==> config.mk <==
export PLATFORM = ihp-sg13g2
export DESIGN_NAME = fetch_line_buffer
export DESIGN_NICKNAME = d
export VERILOG_FILES = /design/src/rtl/frontend_pkg.sv /design/src/rtl/fetch_fifo.sv /design/src/rtl/fetch_line_buffer.sv
export SDC_FILE = /design/constraint.sdc
export NUM_CORES = 1
export LEC_CHECK = 0
export ABC_AREA = 1
export BUFFER_PORTS_ARGS = -buffer_cell sg13g2_buf_4
export CORE_ASPECT_RATIO = 1.25
export CORE_MARGIN = 22
export CORE_UTILIZATION = 50
export CTS_CLUSTER_DIAMETER = 40
export CTS_CLUSTER_SIZE = 5
export DETAILED_ROUTE_END_ITERATION = 12
export PLACE_DENSITY_LB_ADDON = 0.1
export SLEW_MARGIN = 25
export SYNTH_ARGS = -nofsm -noshare
export SYNTH_HDL_FRONTEND = slang
export SYNTH_SLANG_ARGS = --single-unit
==> constraint.sdc <==
create_clock -name clk -period 2.3 [get_ports clk]
set_input_delay 0 -clock clk [delete_from_list [all_inputs] [get_ports clk]]
set_output_delay 0 -clock clk [all_outputs]
set_load 0.005 [all_outputs]
==> src/rtl/frontend_pkg.sv <==
// frontend_pkg
//   Shared constants and types for the fetch front end.
//   XLEN / CLC_WIDTH / LINE_BITS : address width, cacheline index width, line payload width
//   fetch_entry_t                : one buffered line (line index + 16B payload)
//   fetch_state_t                : miss-handling FSM states
package frontend_pkg;

  localparam int XLEN      = 32;
  localparam int CLC_WIDTH = 28;
  localparam int LINE_BITS = 128;

  typedef struct packed {
    logic [CLC_WIDTH-1:0] addr;
    logic [LINE_BITS-1:0] data;
  } fetch_entry_t;

  typedef enum logic {
    IDLE = 1'b0,
    MISS = 1'b1
  } fetch_state_t;

endpackage

==> src/rtl/fetch_fifo.sv <==
// fetch_fifo
//   DEPTH-entry circular buffer of fetch_entry_t with a combinational head.
//   clk, rst  : clock, synchronous active-high reset
//   flush     : empties the buffer next cycle (pointers and count to zero)
//   push      : write push_data at the tail (caller never pushes when full)
//   pop       : drop the head entry (caller never pops when empty)
//   head      : entry at the read pointer, valid when count != 0
//   count     : occupancy, 0..DEPTH
module fetch_fifo
  import frontend_pkg::*;
#(
  parameter int DEPTH = 8
) (
  input  logic                   clk,
  input  logic                   rst,
  input  logic                   flush,
  input  logic                   push,
  input  fetch_entry_t           push_data,
  input  logic                   pop,
  output fetch_entry_t           head,
  output logic [$clog2(DEPTH):0] count
);

  localparam int PW = $clog2(DEPTH);

  fetch_entry_t    mem [DEPTH];
  logic [PW-1:0]   wr_ptr;
  logic [PW-1:0]   rd_ptr;

  // Storage carries no reset; only entries below count are ever observed.
  always_ff @(posedge clk) begin
    if (push && !flush && !rst) begin
      mem[wr_ptr] <= push_data;
    end
  end

  // Pointers are exactly log2(DEPTH) bits so they wrap without any compare.
  always_ff @(posedge clk) begin
    if (rst || flush) begin
      wr_ptr <= '0;
      rd_ptr <= '0;
      count  <= '0;
    end else begin
      if (push) wr_ptr <= wr_ptr + 1'b1;
      if (pop)  rd_ptr <= rd_ptr + 1'b1;
      case ({push, pop})
        2'b10:   count <= count + 1'b1;
        2'b01:   count <= count - 1'b1;
        default: count <= count;
      endcase
    end
  end

  assign head = mem[rd_ptr];

endmodule

==> src/rtl/fetch_line_buffer.sv <==
// fetch_line_buffer
//   Buffers I-cache hit lines in program order for decode and back-pressures the
//   cacheline counter. A miss raises one request and blocks until fill_done; the
//   counter keeps re-presenting the line, which then hits.
//   clk, rst                  : clock, synchronous active-high reset
//   resteer                   : flush all buffered state and abandon any miss
//   line_valid_in/line_addr_in: lookup valid and line index being looked up
//   even_hit/even_data        : even-bank result (line_addr_in[0]==0)
//   odd_hit/odd_data          : odd-bank result  (line_addr_in[0]==1)
//   fill_done                 : outstanding miss line is now resident
//   miss_req_valid/addr       : 1-cycle fill request pulse and held miss index
//   stall_out                 : hold the counter on the current index
//   dec_valid/dec_ready       : head handshake with decode
//   dec_pc/dec_line           : head line address and data
module fetch_line_buffer
  import frontend_pkg::*;
#(
  parameter int DEPTH        = 8,
  parameter int STALL_MARGIN = 0
) (
  input  logic                 clk,
  input  logic                 rst,
  input  logic                 resteer,
  input  logic                 line_valid_in,
  input  logic [CLC_WIDTH-1:0] line_addr_in,
  input  logic                 even_hit,
  input  logic [LINE_BITS-1:0] even_data,
  input  logic                 odd_hit,
  input  logic [LINE_BITS-1:0] odd_data,
  input  logic                 fill_done,
  output logic                 miss_req_valid,
  output logic [CLC_WIDTH-1:0] miss_req_addr,
  output logic                 stall_out,
  output logic                 dec_valid,
  input  logic                 dec_ready,
  output logic [XLEN-1:0]      dec_pc,
  output logic [LINE_BITS-1:0] dec_line
);

  localparam int CW = $clog2(DEPTH) + 1;

  fetch_state_t         state;
  logic [CW-1:0]        count;
  fetch_entry_t         head;
  fetch_entry_t         push_entry;
  logic                 sel_hit;
  logic [LINE_BITS-1:0] sel_data;
  logic                 busy;
  logic                 accept;
  logic                 miss_now;
  logic                 dequeue;

  assign sel_hit  = line_addr_in[0] ? odd_hit  : even_hit;
  assign sel_data = line_addr_in[0] ? odd_data : even_data;

  assign busy     = (state == MISS) || (count >= CW'(DEPTH - STALL_MARGIN));
  assign accept   = line_valid_in && !busy &&  sel_hit && !resteer;
  assign miss_now = line_valid_in && !busy && !sel_hit && !resteer;

  // Combinational from the hit inputs so the counter holds on the miss edge itself.
  assign stall_out = busy || miss_now;

  assign dec_valid = (count != '0);
  assign dequeue   = dec_valid && dec_ready && !resteer;

  assign push_entry = '{addr: line_addr_in, data: sel_data};

  fetch_fifo #(
    .DEPTH (DEPTH)
  ) u_fifo (
    .clk       (clk),
    .rst       (rst),
    .flush     (resteer),
    .push      (accept),
    .push_data (push_entry),
    .pop       (dequeue),
    .head      (head),
    .count     (count)
  );

  assign dec_pc   = {head.addr, 4'b0000};
  assign dec_line = head.data;

  // Miss FSM. Fill data is never captured: leaving MISS just releases the stall
  // so the counter re-presents the line, which now hits. A fill_done seen in
  // IDLE belongs to a miss abandoned by resteer and is ignored.
  always_ff @(posedge clk) begin
    if (rst) begin
      state          <= IDLE;
      miss_req_valid <= 1'b0;
      miss_req_addr  <= '0;
    end else if (resteer) begin
      state          <= IDLE;
      miss_req_valid <= 1'b0;
    end else begin
      miss_req_valid <= 1'b0;
      case (state)
        IDLE: begin
          if (miss_now) begin
            state          <= MISS;
            miss_req_valid <= 1'b1;
            miss_req_addr  <= line_addr_in;
          end
        end
        MISS: begin
          if (fill_done) state <= IDLE;
        end
        default: state <= IDLE;
      endcase
    end
  end

endmodule

==> summary.txt, run 1 <==
run status - finished, violations left
failing checks - max-fanout violations
CP Data Required Time - 2610 ps
GPL Wtd Cong - 0.544
Placement Setup Slack - 202 ps
DRC Markers - 0
drt first pass iters - 5
Initial Util - 50.3%
f_max - 0.486 GHz
Hold Path Class - input port to flop
die area - 274,000 um2
Inst Count DP - 8,466
GRT overflow - 0
level count of the clock H-tree - 6
Root Driver - buf_16
share of layout cells above drive strength 1 - 11.9%
max-fanout violation count - 1
vias per inst - 5.44
first-pass GRT wire length - 370 mm
Die Span Y - 580 um
mapped cell area - 115,000 um2
Synth warnings - 1
I/O Buffers - 478
fin area - 155,000 um2
clock sinks - 1,291
Area Overhead vs Synth - 34.3%
Slew @ Worst Pin - 563 ps
Tmin final - 2060 ps
CTS clock-pin slew for the worst setup and hold paths - 20 ps
Ant. Diodes - 0
DP Area - 130,000 um2
Final HPWL DP - 179 mm
total negative slack - 0 ps
Tcrit/Tclk final - 89.5%
setup violators final - 0
Max Cap Viol - 0
CP Capture Type - flop
initial antenna violation count - 0
final setup margin - 242 ps
worst vdd ir - 12.0 mV
vias in the first global route - 52,100
cell leakage power - 5910 nW
WL/cell - 26.1 um
vias - 50,400
Max FO, Critical Path - 8
FF+latch count, synth - 1,291
post-route antenna net violation count - 0
worst-skew pair later-pin latency - 440 ps
Final Max Slew Viols - 0
IO Pins - 483
startpoint types - input port
largest net degree at the start of global routing - 17
RSZ-0062 raised after global routing - true
clock skew - 11.1 ps
Netlist cell types - 29
nets - 9,449
Horiz. Die Dim - 473 um
Syn Area/Cell - 17.7 um2
number of hold violations in the final report - 0
final core occ - 67.6%
core area - 228,000 um2
Iter 0 DRT Violations - 2,158
CP arrival - 2370 ps
critical path class - input port to flop
Finished Layout Cells - 9,272
sequential area share after synthesis - 55.0%
PwrDens - 460 nW/um2
clock tree buffer depth - 4
Well Taps - 0
worst rel slew slack - 77.6%
CTS tree - done
Syn Inst Count - 6,515
TritonCTS Buffers - 369
Rows - 141
overall routed net length - 242 mm
Total Routing Usage GR - 11.2%
==> power by group <==
group	internal, W	switching (W)
clock network	0.0259	0.00941
registers	0.0308	0.000397
logic	0.00248	0.00214
==> per-stage QoR <==
step,total power [W],hold WS [ps]
finish,0.0711,99.9
global placement,0.0356,171
floorplan,0.0334,99.4
detailed placement,0.0356,175
global route,0.0729,-3.48
CTS,0.0713,3.23
==> worst paths after layout <==
check                          startpoint                       endpoint  slack [ps]  cells after the start
max                       line_addr_in[0]    u_fifo.mem[6][61]$_DFFE_PP_         240                     10
min                              even_hit  miss_req_addr[0]$_SDFFE_PP0P_         100                      7
max reg2reg  u_fifo.count[3]$_SDFFE_PP0P_    u_fifo.mem[6][61]$_DFFE_PP_         250                     12
min reg2reg  u_fifo.mem[2][153]$_DFFE_PP_   u_fifo.mem[2][153]$_DFFE_PP_         290                      2
==> state kept, by name (all words and copies together) (netlist names), named ones only <==
signal and count:
u_fifo.wr_ptr 3, u_fifo.rd_ptr 3, u_fifo.count 4, u_fifo.mem 1248, state 1, miss_req_valid 1
miss_req_addr 28
==> critical path, cell delays in order <==
cell	delay [ps]
dlygate4sd3_1	350
buf_4	130
buf_2	250
buf_1	240
buf_1	220
buf_1	250
mux2_1	210
dlygate4sd3_1	510
nor2_1	120
a21oi_1	50
==> cells by family after synthesis <==
group                  after synthesis  share of synthesized area [%]
multiplexers                       668                           10.5
AND/OR/NAND/NOR                   1239                           8.16
other                                2                         0.0126
flip-flops                        1291                           55.0
XOR/XNOR                             2                         0.0252
buffers and inverters             1260                           9.68
AO/OA/AOI/OAI                     2053                           16.6
==> placed cells by master, fill, tap and decap left out <==
master / n
a21oi_1: 733
a21oi_2: 1
a22oi_1: 256
buf_1: 689
buf_16: 402
buf_2: 90
buf_4: 505
buf_8: 35
dfrbpq_1: 1288
dfrbpq_2: 3
dlygate4sd3_1: 319
inv_1: 646
inv_2: 34
inv_4: 2
inv_8: 2
mux2_1: 668
nand2_1: 739
nand2_2: 26
nand2b_1: 133
nand3_1: 6
nand3b_1: 1
nor2_1: 325
nor2_2: 2
nor2b_1: 1
nor3_1: 4
nor3_2: 1
nor4_2: 1
o21ai_1: 1063
tiehi: 1291
tielo: 4
xnor2_1: 2
==> final cells by class <==
| cell class | instances | area [um2] |
|---|---|---|
| Clock inverter | 69 | 434 |
| Clock buffer | 417 | 18600 |
| Sequential cell | 1291 | 63300 |
| Fill cell | 10600 | 73900 |
| Multi-Input combinational cell | 3962 | 40600 |
| Inverter | 615 | 3390 |
| Timing Repair Buffer | 1623 | 18800 |
| Tie cell | 1295 | 9400 |
==> synthesized netlist by cell type <==
| library cell | n | share of area [%] |
|---|---|---|
| tiehi | 1 | 0.0063 |
| buf_8 | 122 | 2.5 |
| nor2_1 | 325 | 2.1 |
| nand3_1 | 6 | 0.047 |
| nor3_2 | 1 | 0.014 |
| nor3_1 | 4 | 0.032 |
| inv_2 | 1 | 0.0063 |
| inv_4 | 2 | 0.019 |
| a22oi_1 | 256 | 2.4 |
| o21ai_1 | 1063 | 8.4 |
| xnor2_1 | 2 | 0.025 |
| nand2b_1 | 133 | 1.0 |
| buf_1 | 368 | 2.3 |
| inv_1 | 610 | 2.9 |
| nand3b_1 | 1 | 0.011 |
| nor4_2 | 1 | 0.019 |
| nand2_2 | 26 | 0.25 |
| tielo | 1 | 0.0063 |
| dfrbpq_1 | 1291 | 55 |
| inv_8 | 2 | 0.032 |
| buf_16 | 7 | 0.28 |
| a21oi_2 | 1 | 0.013 |
| a21oi_1 | 733 | 5.8 |
| nand2_1 | 739 | 4.7 |
| mux2_1 | 668 | 11 |
| buf_2 | 48 | 0.38 |
| buf_4 | 100 | 1.3 |
| nor2_2 | 2 | 0.019 |
| nor2b_1 | 1 | 0.0079 |
==> metal layers <==
layer,vias up,global-route usage (%),wire length (um)
Metal5,-,0,59
Metal4,5,0.151,4820
Metal3,846,18.0,106000
Metal2,22500,27.5,131000
Metal1,27000,-,-
==> timing repair <==
action,CTS,global route
pin swaps,0,2
endpoints found under the setup margin,49,36
resized for setup,3,24
hold buffers,317,2
endpoints found under the hold margin,1261,2
setup buffers,0,1
Note: power is estimated with default switching activity, not from simulation.
==> run 2: changes to the inputs <==
- CORE_UTILIZATION: 50 -> 30
==> run 2 against run 1 <==
The flow finishes with violations (max-fanout violations, negative setup slack). Critical endpoint is now u_fifo.count[2]$_SDFFE_PP0P_. Clock power increased by 13%. Cell area increased by 2.3%. Via count decreased by 2.3%. Worst setup slack got worse by 270 ps. Sequential cell count unchanged. Non-clock buffer count increased by 22. Worst hold slack improved by 130 ps. Critical path depth increased by 4. Total power increased by 6.8%.
==> summary.txt, run 2 (same netlist as run 1, synthesis figures left out) <==
share of layout cells above drive strength 1 - 13.7% (+1.8 points)
initial antenna violation count - 4 (+4)
Hold Path Depth - 4 (-3)
Tcrit/Tclk final - 101% (+12 points)
die area - 440,000 um2 (+60%)
most frequent cells in the layout - tiehi, dfrbpq_1, o21ai_1
Placement Setup Slack - 222 ps (+20.2 ps)
Hold Path Class - input port to flop
GPL Wtd Cong - 0.528 (-2.9%)
PwrDens - 480 nW/um2 (+4.4%)
worst-skew pair later-pin latency - 470 ps (+30 ps)
I/O Buffers - 478 (unchanged)
GRT overflow - 0 (unchanged)
Tmin final - 2330 ps (+273 ps)
vias per inst - 5.21 (-4.2%)
max-fanout violation count - 1 (unchanged)
first-pass GRT wire length - 396 mm (+7.0%)
clock skew - 17.1 ps (+5.91 ps)
Fillers - 23,100 (+120%)
TritonCTS Buffers - 412 (+12%)
Rows - 182 (+29%)
Well Taps - 0 (unchanged)
most common cell after layout, fill and taps aside - tiehi
number of hold violations in the final report - 0 (unchanged)
Final HPWL DP - 199 mm (+11%)
DRC Markers - 0 (unchanged)
CP Capture Type - flop
vias - 49,200 (-2.3%)
WHS - 227 ps (+127 ps)
CP Data Required Time - 2650 ps (+40 ps)
setup violators final - 1 (+1)
clock sinks - 1,291 (unchanged)
Total Routing Usage GR - 7.70% (-3.5 points)
vias in the first global route - 52,300 (+0.41%)
Max Cap Viol - 0 (unchanged)
overall routed net length - 267 mm (+10%)
worst vdd ir - 13.6 mV (+13%)
Horiz. Die Dim - 598 um (+26%)
Iter 0 DRT Violations - 1,720 (-20%)
worst rel slew slack - 84.1% (+6.6 points)
Area Overhead vs Synth - 37.4%
Largest register FFs - 1,248 (unchanged)
failing checks - max-fanout violations, negative setup slack
IO Pins - 483 (unchanged)
cell leakage power - 15,100 nW (+160%)
Initial Util - 30.2% (-20 points)
Final Max Slew Viols - 0 (unchanged)
Slew @ Worst Pin - 398 ps (-165 ps)
nets - 9,514 (+0.69%)
level count of the clock H-tree - 6 (unchanged)
run status - finished, violations left
Die Span Y - 736 um (+27%)
clock tree buffer depth - 4 (unchanged)
largest register by flop count - u_fifo.mem
Root Driver - buf_16
Ant. Diodes - 0 (unchanged)
critical path class - input port to flop
f_max - 0.429 GHz (-12%)
CP arrival - 2680 ps (+310 ps)
worst r2r path cells - 11 (-1)
largest net degree at the start of global routing - 17 (unchanged)
CTS tree - done
RSZ-0062 raised after global routing - false
WL/cell - 28.3 um (+8.4%)
CTS clock-pin slew for the worst setup and hold paths - 20 ps (about the same)
drt first pass iters - 4 (-1)
post-route antenna net violation count - 0 (unchanged)
core area - 381,000 um2 (+67%)
startpoint types - input port
final setup margin - -30.5 ps (-273 ps)
Largest regs - u_fifo.mem (1248), miss_req_addr (28), u_fifo.count (4)
Max FO, Critical Path - 7 (-1)
run 2: changes by cell type in the layout (fill, tap and decap cells not counted), moves of 9 or more:
cell           delta
buf_1            -82
buf_16           +43
buf_2            +75
buf_4            +17
buf_8            +25
dlygate4sd3_1     +9
inv_1            +59
inv_2            +29
run 2: stage by stage:
step | area, um2 | TNS (ps) | std cells | util [%] | total power (W)
3_5_place_dp | 130000 | 0 | 8475 | 34.2 | 0.0358
4_1_cts | 158000 | -13.6 | 9444 | 41.5 | 0.0764
3_3_place_gp | 130000 | 0 | 8475 | 34.2 | 0.0358
5_1_grt | 158000 | 0 | 9447 | 41.5 | 0.0781
2_1_floorplan | 124000 | 0 | 7808 | - | 0.0334
6_report | 158000 | -30.5 | 9447 | 41.5 | 0.0759
run 2: worst paths after layout:
path | start | end | slack [ps]
max | resteer | u_fifo.count[2]$_SDFFE_PP0P_ | -30
min | line_addr_in[22] | miss_req_addr[22]$_SDFFE_PP0P_ | 230
max reg2reg | u_fifo.count[3]$_SDFFE_PP0P_ | u_fifo.count[2]$_SDFFE_PP0P_ | 170
min reg2reg | u_fifo.mem[6][17]$_DFFE_PP_ | u_fifo.mem[6][17]$_DFFE_PP_ | 290
run 2: repair_timing:
| action | in CTS | in global routing |
|---|---|---|
| setup buffers | 2 | 3 |
| pin swaps | 1 | 8 |
| gates resized for setup | 50 | 80 |
| endpoints found under the hold margin | 1284 | 0 |
| setup endpoints to repair | 118 | 225 |
| hold buffers | 328 | 0 |
run 2: power by group:
part | switching [W] | total (W) | internal (W)
Clock | 0.0106 | 0.0400 | 0.0294
Combinational | 0.00219 | 0.00468 | 0.00249
Sequential | 0.000394 | 0.0312 | 0.0308
run 2: worst max-delay path: stages:
cell and delay (ps):
dlygate4sd3_1 370, buf_4 110, inv_4 30, nand2_1 40, dlygate4sd3_1 390, nor2_2 130, nand2_2 150, buf_1 130
nand2_2 90, nand2_1 250, o21ai_1 150, dlygate4sd3_1 410, a21oi_1 30, dlygate4sd3_1 380
run 2: area by class of cell:
class	count	area [um2]	area share [%]
Clock buffer	482	21100	13.3
Clock inverter	157	965	0.611
Inverter	615	3390	2.14
Multi-Input combinational cell	3962	40600	25.7
Sequential cell	1291	63300	40.0
Tie cell	1295	9400	5.95
Timing Repair Buffer	1645	19400	12.3
run 2: layer usage:
metal	vias to the layer above	global-route usage, %	routed length [um]
Metal1	27300	-	-
Metal2	21700	17.9	141000
Metal3	278	13.2	125000
Metal4	2	0.0307	1870
Metal5	-	0	14
==> run 3: changes to the inputs <==
- CORE_ASPECT_RATIO: 1.25 -> 1.2
- CORE_UTILIZATION: 30 -> 45
==> run 3 against run 2 <==
Cell count fell by 1.7%. Sequential share of layout area rose by 0.83 points. The flow finishes with violations (max-fanout violations). Largest power group unchanged. Total power fell by 5.6%. Worst hold slack got worse by 100 ps. Worst setup slack improved by 33 ps. Non-clock buffer count fell by 47. Core utilization rose by 19 points. Cell area fell by 2.0%. Sequential power barely moved. Register-to-register slack improved by 60 ps.
==> summary.txt, run 3 (same netlist as run 1, synthesis figures left out) <==
most frequent cells in the layout - tiehi, dfrbpq_1, o21ai_1
vias in the first global route - 51,900 (-0.69%)
Slew @ Worst Pin - 405 ps (+6.87 ps)
Iter 0 DRT Violations - 2,112 (+23%)
Tcrit/Tclk final - 99.9% (-1.4 points)
Hold Startpoint - line_addr_in[18]
most common cell after layout, fill and taps aside - tiehi
max-fanout violation count - 1 (unchanged)
final core occ - 60.8% (+19 points)
worst r2r path cells - 14 (+3)
die area - 302,000 um2 (-31%)
Fillers - 12,800 (-45%)
Largest register FFs - 1,248 (unchanged)
CP Capture Type - flop
level count of the clock H-tree - 6 (unchanged)
Largest regs - u_fifo.mem (1248), miss_req_addr (28), u_fifo.count (4)
worst rel slew slack - 83.9% (-0.27 points)
startpoint types - input port
WHS - 126 ps (-102 ps)
Metal2 wire length - 128 mm (-9.1%)
Hold Path Depth - 4 (unchanged)
core area - 255,000 um2 (-33%)
Horiz. Die Dim - 506 um (-15%)
total negative slack - 0 ps (+30.5 ps)
number of hold violations in the final report - 0 (unchanged)
TritonCTS Buffers - 384 (-6.8%)
WL/cell - 26.0 um (-8.3%)
Root Driver - buf_16
nets - 9,439 (-0.79%)
Tmin final - 2300 ps (-33.3 ps)
largest net degree at the start of global routing - 17 (unchanged)
CP Data Required Time - 2600 ps (-50 ps)
Well Taps - 0 (unchanged)
critical path class - input port to flop
worst vdd ir - 18.9 mV (+39%)
PwrDens - 463 nW/um2 (-3.6%)
Max Cap Viol - 0 (unchanged)
Max FO, Critical Path - 8 (+1)
DP Area - 130,000 um2 (-0.33%)
initial antenna violation count - 0 (-4)
fin area - 155,000 um2 (-2.0%)
clock tree buffer depth - 4 (unchanged)
Hold Path Class - input port to flop
I/O Buffers - 478 (unchanged)
f_max - 0.435 GHz (+1.4%)
setup violators final - 0 (-1)
largest register by flop count - u_fifo.mem
clock skew - 11.9 ps (-5.17 ps)
R2R Setup Slk - 230 ps (+60 ps)
Rows - 146 (-20%)
Final Max Slew Viols - 0 (unchanged)
Total Routing Usage GR - 10.2% (+2.5 points)
Inst Count DP - 8,430 (-0.53%)
share of layout cells above drive strength 1 - 12.4% (-1.3 points)
RSZ-0062 raised after global routing - true
worst flop-to-flop path startpoint - u_fifo.count[3]$_SDFFE_PP0P_
DR WL Metal4 - 3.06 mm (+63%)
CTS tree - done
clock sinks - 1,291 (unchanged)
Finished Layout Cells - 9,287 (-1.7%)
vias per inst - 5.33 (+2.4%)
DRC Markers - 0 (unchanged)
CTS clock-pin slew for the worst setup and hold paths - 20 ps (about the same)
Final HPWL DP - 178 mm (-11%)
max layer used - Metal4
IO Pins - 483 (unchanged)
RR Endpoint - u_fifo.mem[3][5]$_DFFE_PP_
hold worst-path end - u_fifo.mem[3][146]$_DFFE_PP_
vias - 49,500 (+0.66%)
overall routed net length - 241 mm (-9.8%)
run status - finished, violations left
Ant. Diodes - 0 (unchanged)
Area Overhead vs Synth - 34.6%
drt first pass iters - 4 (unchanged)
GRT overflow - 0 (unchanged)
failing checks - max-fanout violations
CP arrival - 2600 ps (-80 ps)
post-route antenna net violation count - 0 (unchanged)
cell leakage power - 7490 nW (-50%)
GPL Wtd Cong - 0.542 (+2.6%)
first-pass GRT wire length - 369 mm (-6.7%)
Die Span Y - 598 um (-19%)
Metal3 WL - 110 mm (-12%)
Initial Util - 45.2% (+15 points)
worst-skew pair later-pin latency - 450 ps (-20 ps)
-- run 3: changes by cell type in the layout (fill, tap and decap cells not counted), moves of 12 or more --
cell,before,now
buf_16,445,401
buf_4,522,510
buf_8,60,44
inv_2,63,47
inv_1,705,662
buf_2,165,108
buf_1,607,635
-- run 3: layout make-up --
class | instances | area, um2 | area share, %
Sequential cell | 1291 | 63200 | 40.8
Multi-Input combinational cell | 3962 | 40600 | 26.2
Clock buffer | 428 | 18800 | 12.2
Timing Repair Buffer | 1598 | 18700 | 12.1
Tie cell | 1295 | 9400 | 6.07
Inverter | 615 | 3390 | 2.19
Clock inverter | 98 | 615 | 0.397
-- run 3: worst max-delay path by stage --
| stage | start | to | slack [ps] | depth (start not counted) |
|---|---|---|---|---|
| after floorplan | u_fifo.count[3]$_SDFFE_PP0P_ | u_fifo.mem[5][141]$_DFFE_PP_ | 1040 | 15 |
| after global placement | flop | dec_line[17] | 360 | 9 |
| after detailed placement | flop | dec_line[17] | 360 | 9 |
| after CTS | flop | dec_line[98] | 10 | 10 |
| after global routing | flop | dec_line[88] | -20 | 11 |
| final | resteer | u_fifo.mem[3][5]$_DFFE_PP_ | 3 | 17 |
-- run 3: worst max-delay path, cell delays in order --
cell and delay (ps):
dlygate4sd3_1 370, buf_4 100, inv_4 30, nand2_1 40
dlygate4sd3_1 390, nor2_2 100, nand2_2 140, inv_8 40
dlygate4sd3_1 390, nand3_1 110, nor2_1 130, buf_8 130
buf_1 160, buf_4 170, buf_1 160, nand2_1 80
o21ai_1 50
-- run 3: what timing repair did --
action | 4_1_cts | 5_1_grt
setup buffers | 0 | 3
setup endpoints to repair | 93 | 107
pin swaps | 0 | 3
hold buffers | 328 | 0
endpoints found under the hold margin | 1266 | 0
resized for setup | 5 | 51
-- run 3: per-stage QoR --
stage / power [W] / setup slack (ps)
after floorplan: 0.0334 / 1040
after global placement: 0.0356 / 365
after detailed placement: 0.0356 / 362
after CTS: 0.0720 / 14.9
after global routing: 0.0735 / -21.1
final: 0.0716 / 2.79
-- run 3: where the power goes --
part | internal, W | switching, W | total, W
combinational | 0.00249 | 0.00212 | 0.00461
sequential | 0.0308 | 0.000388 | 0.0312
clock | 0.0263 | 0.00957 | 0.0359
-- run 3: metal layers --
layer	track usage (%)	vias to the layer above
Metal1	-	27000
Metal2	24.1	22100
Metal3	17.1	480
Metal4	0.0530	0
Metal5	0	-
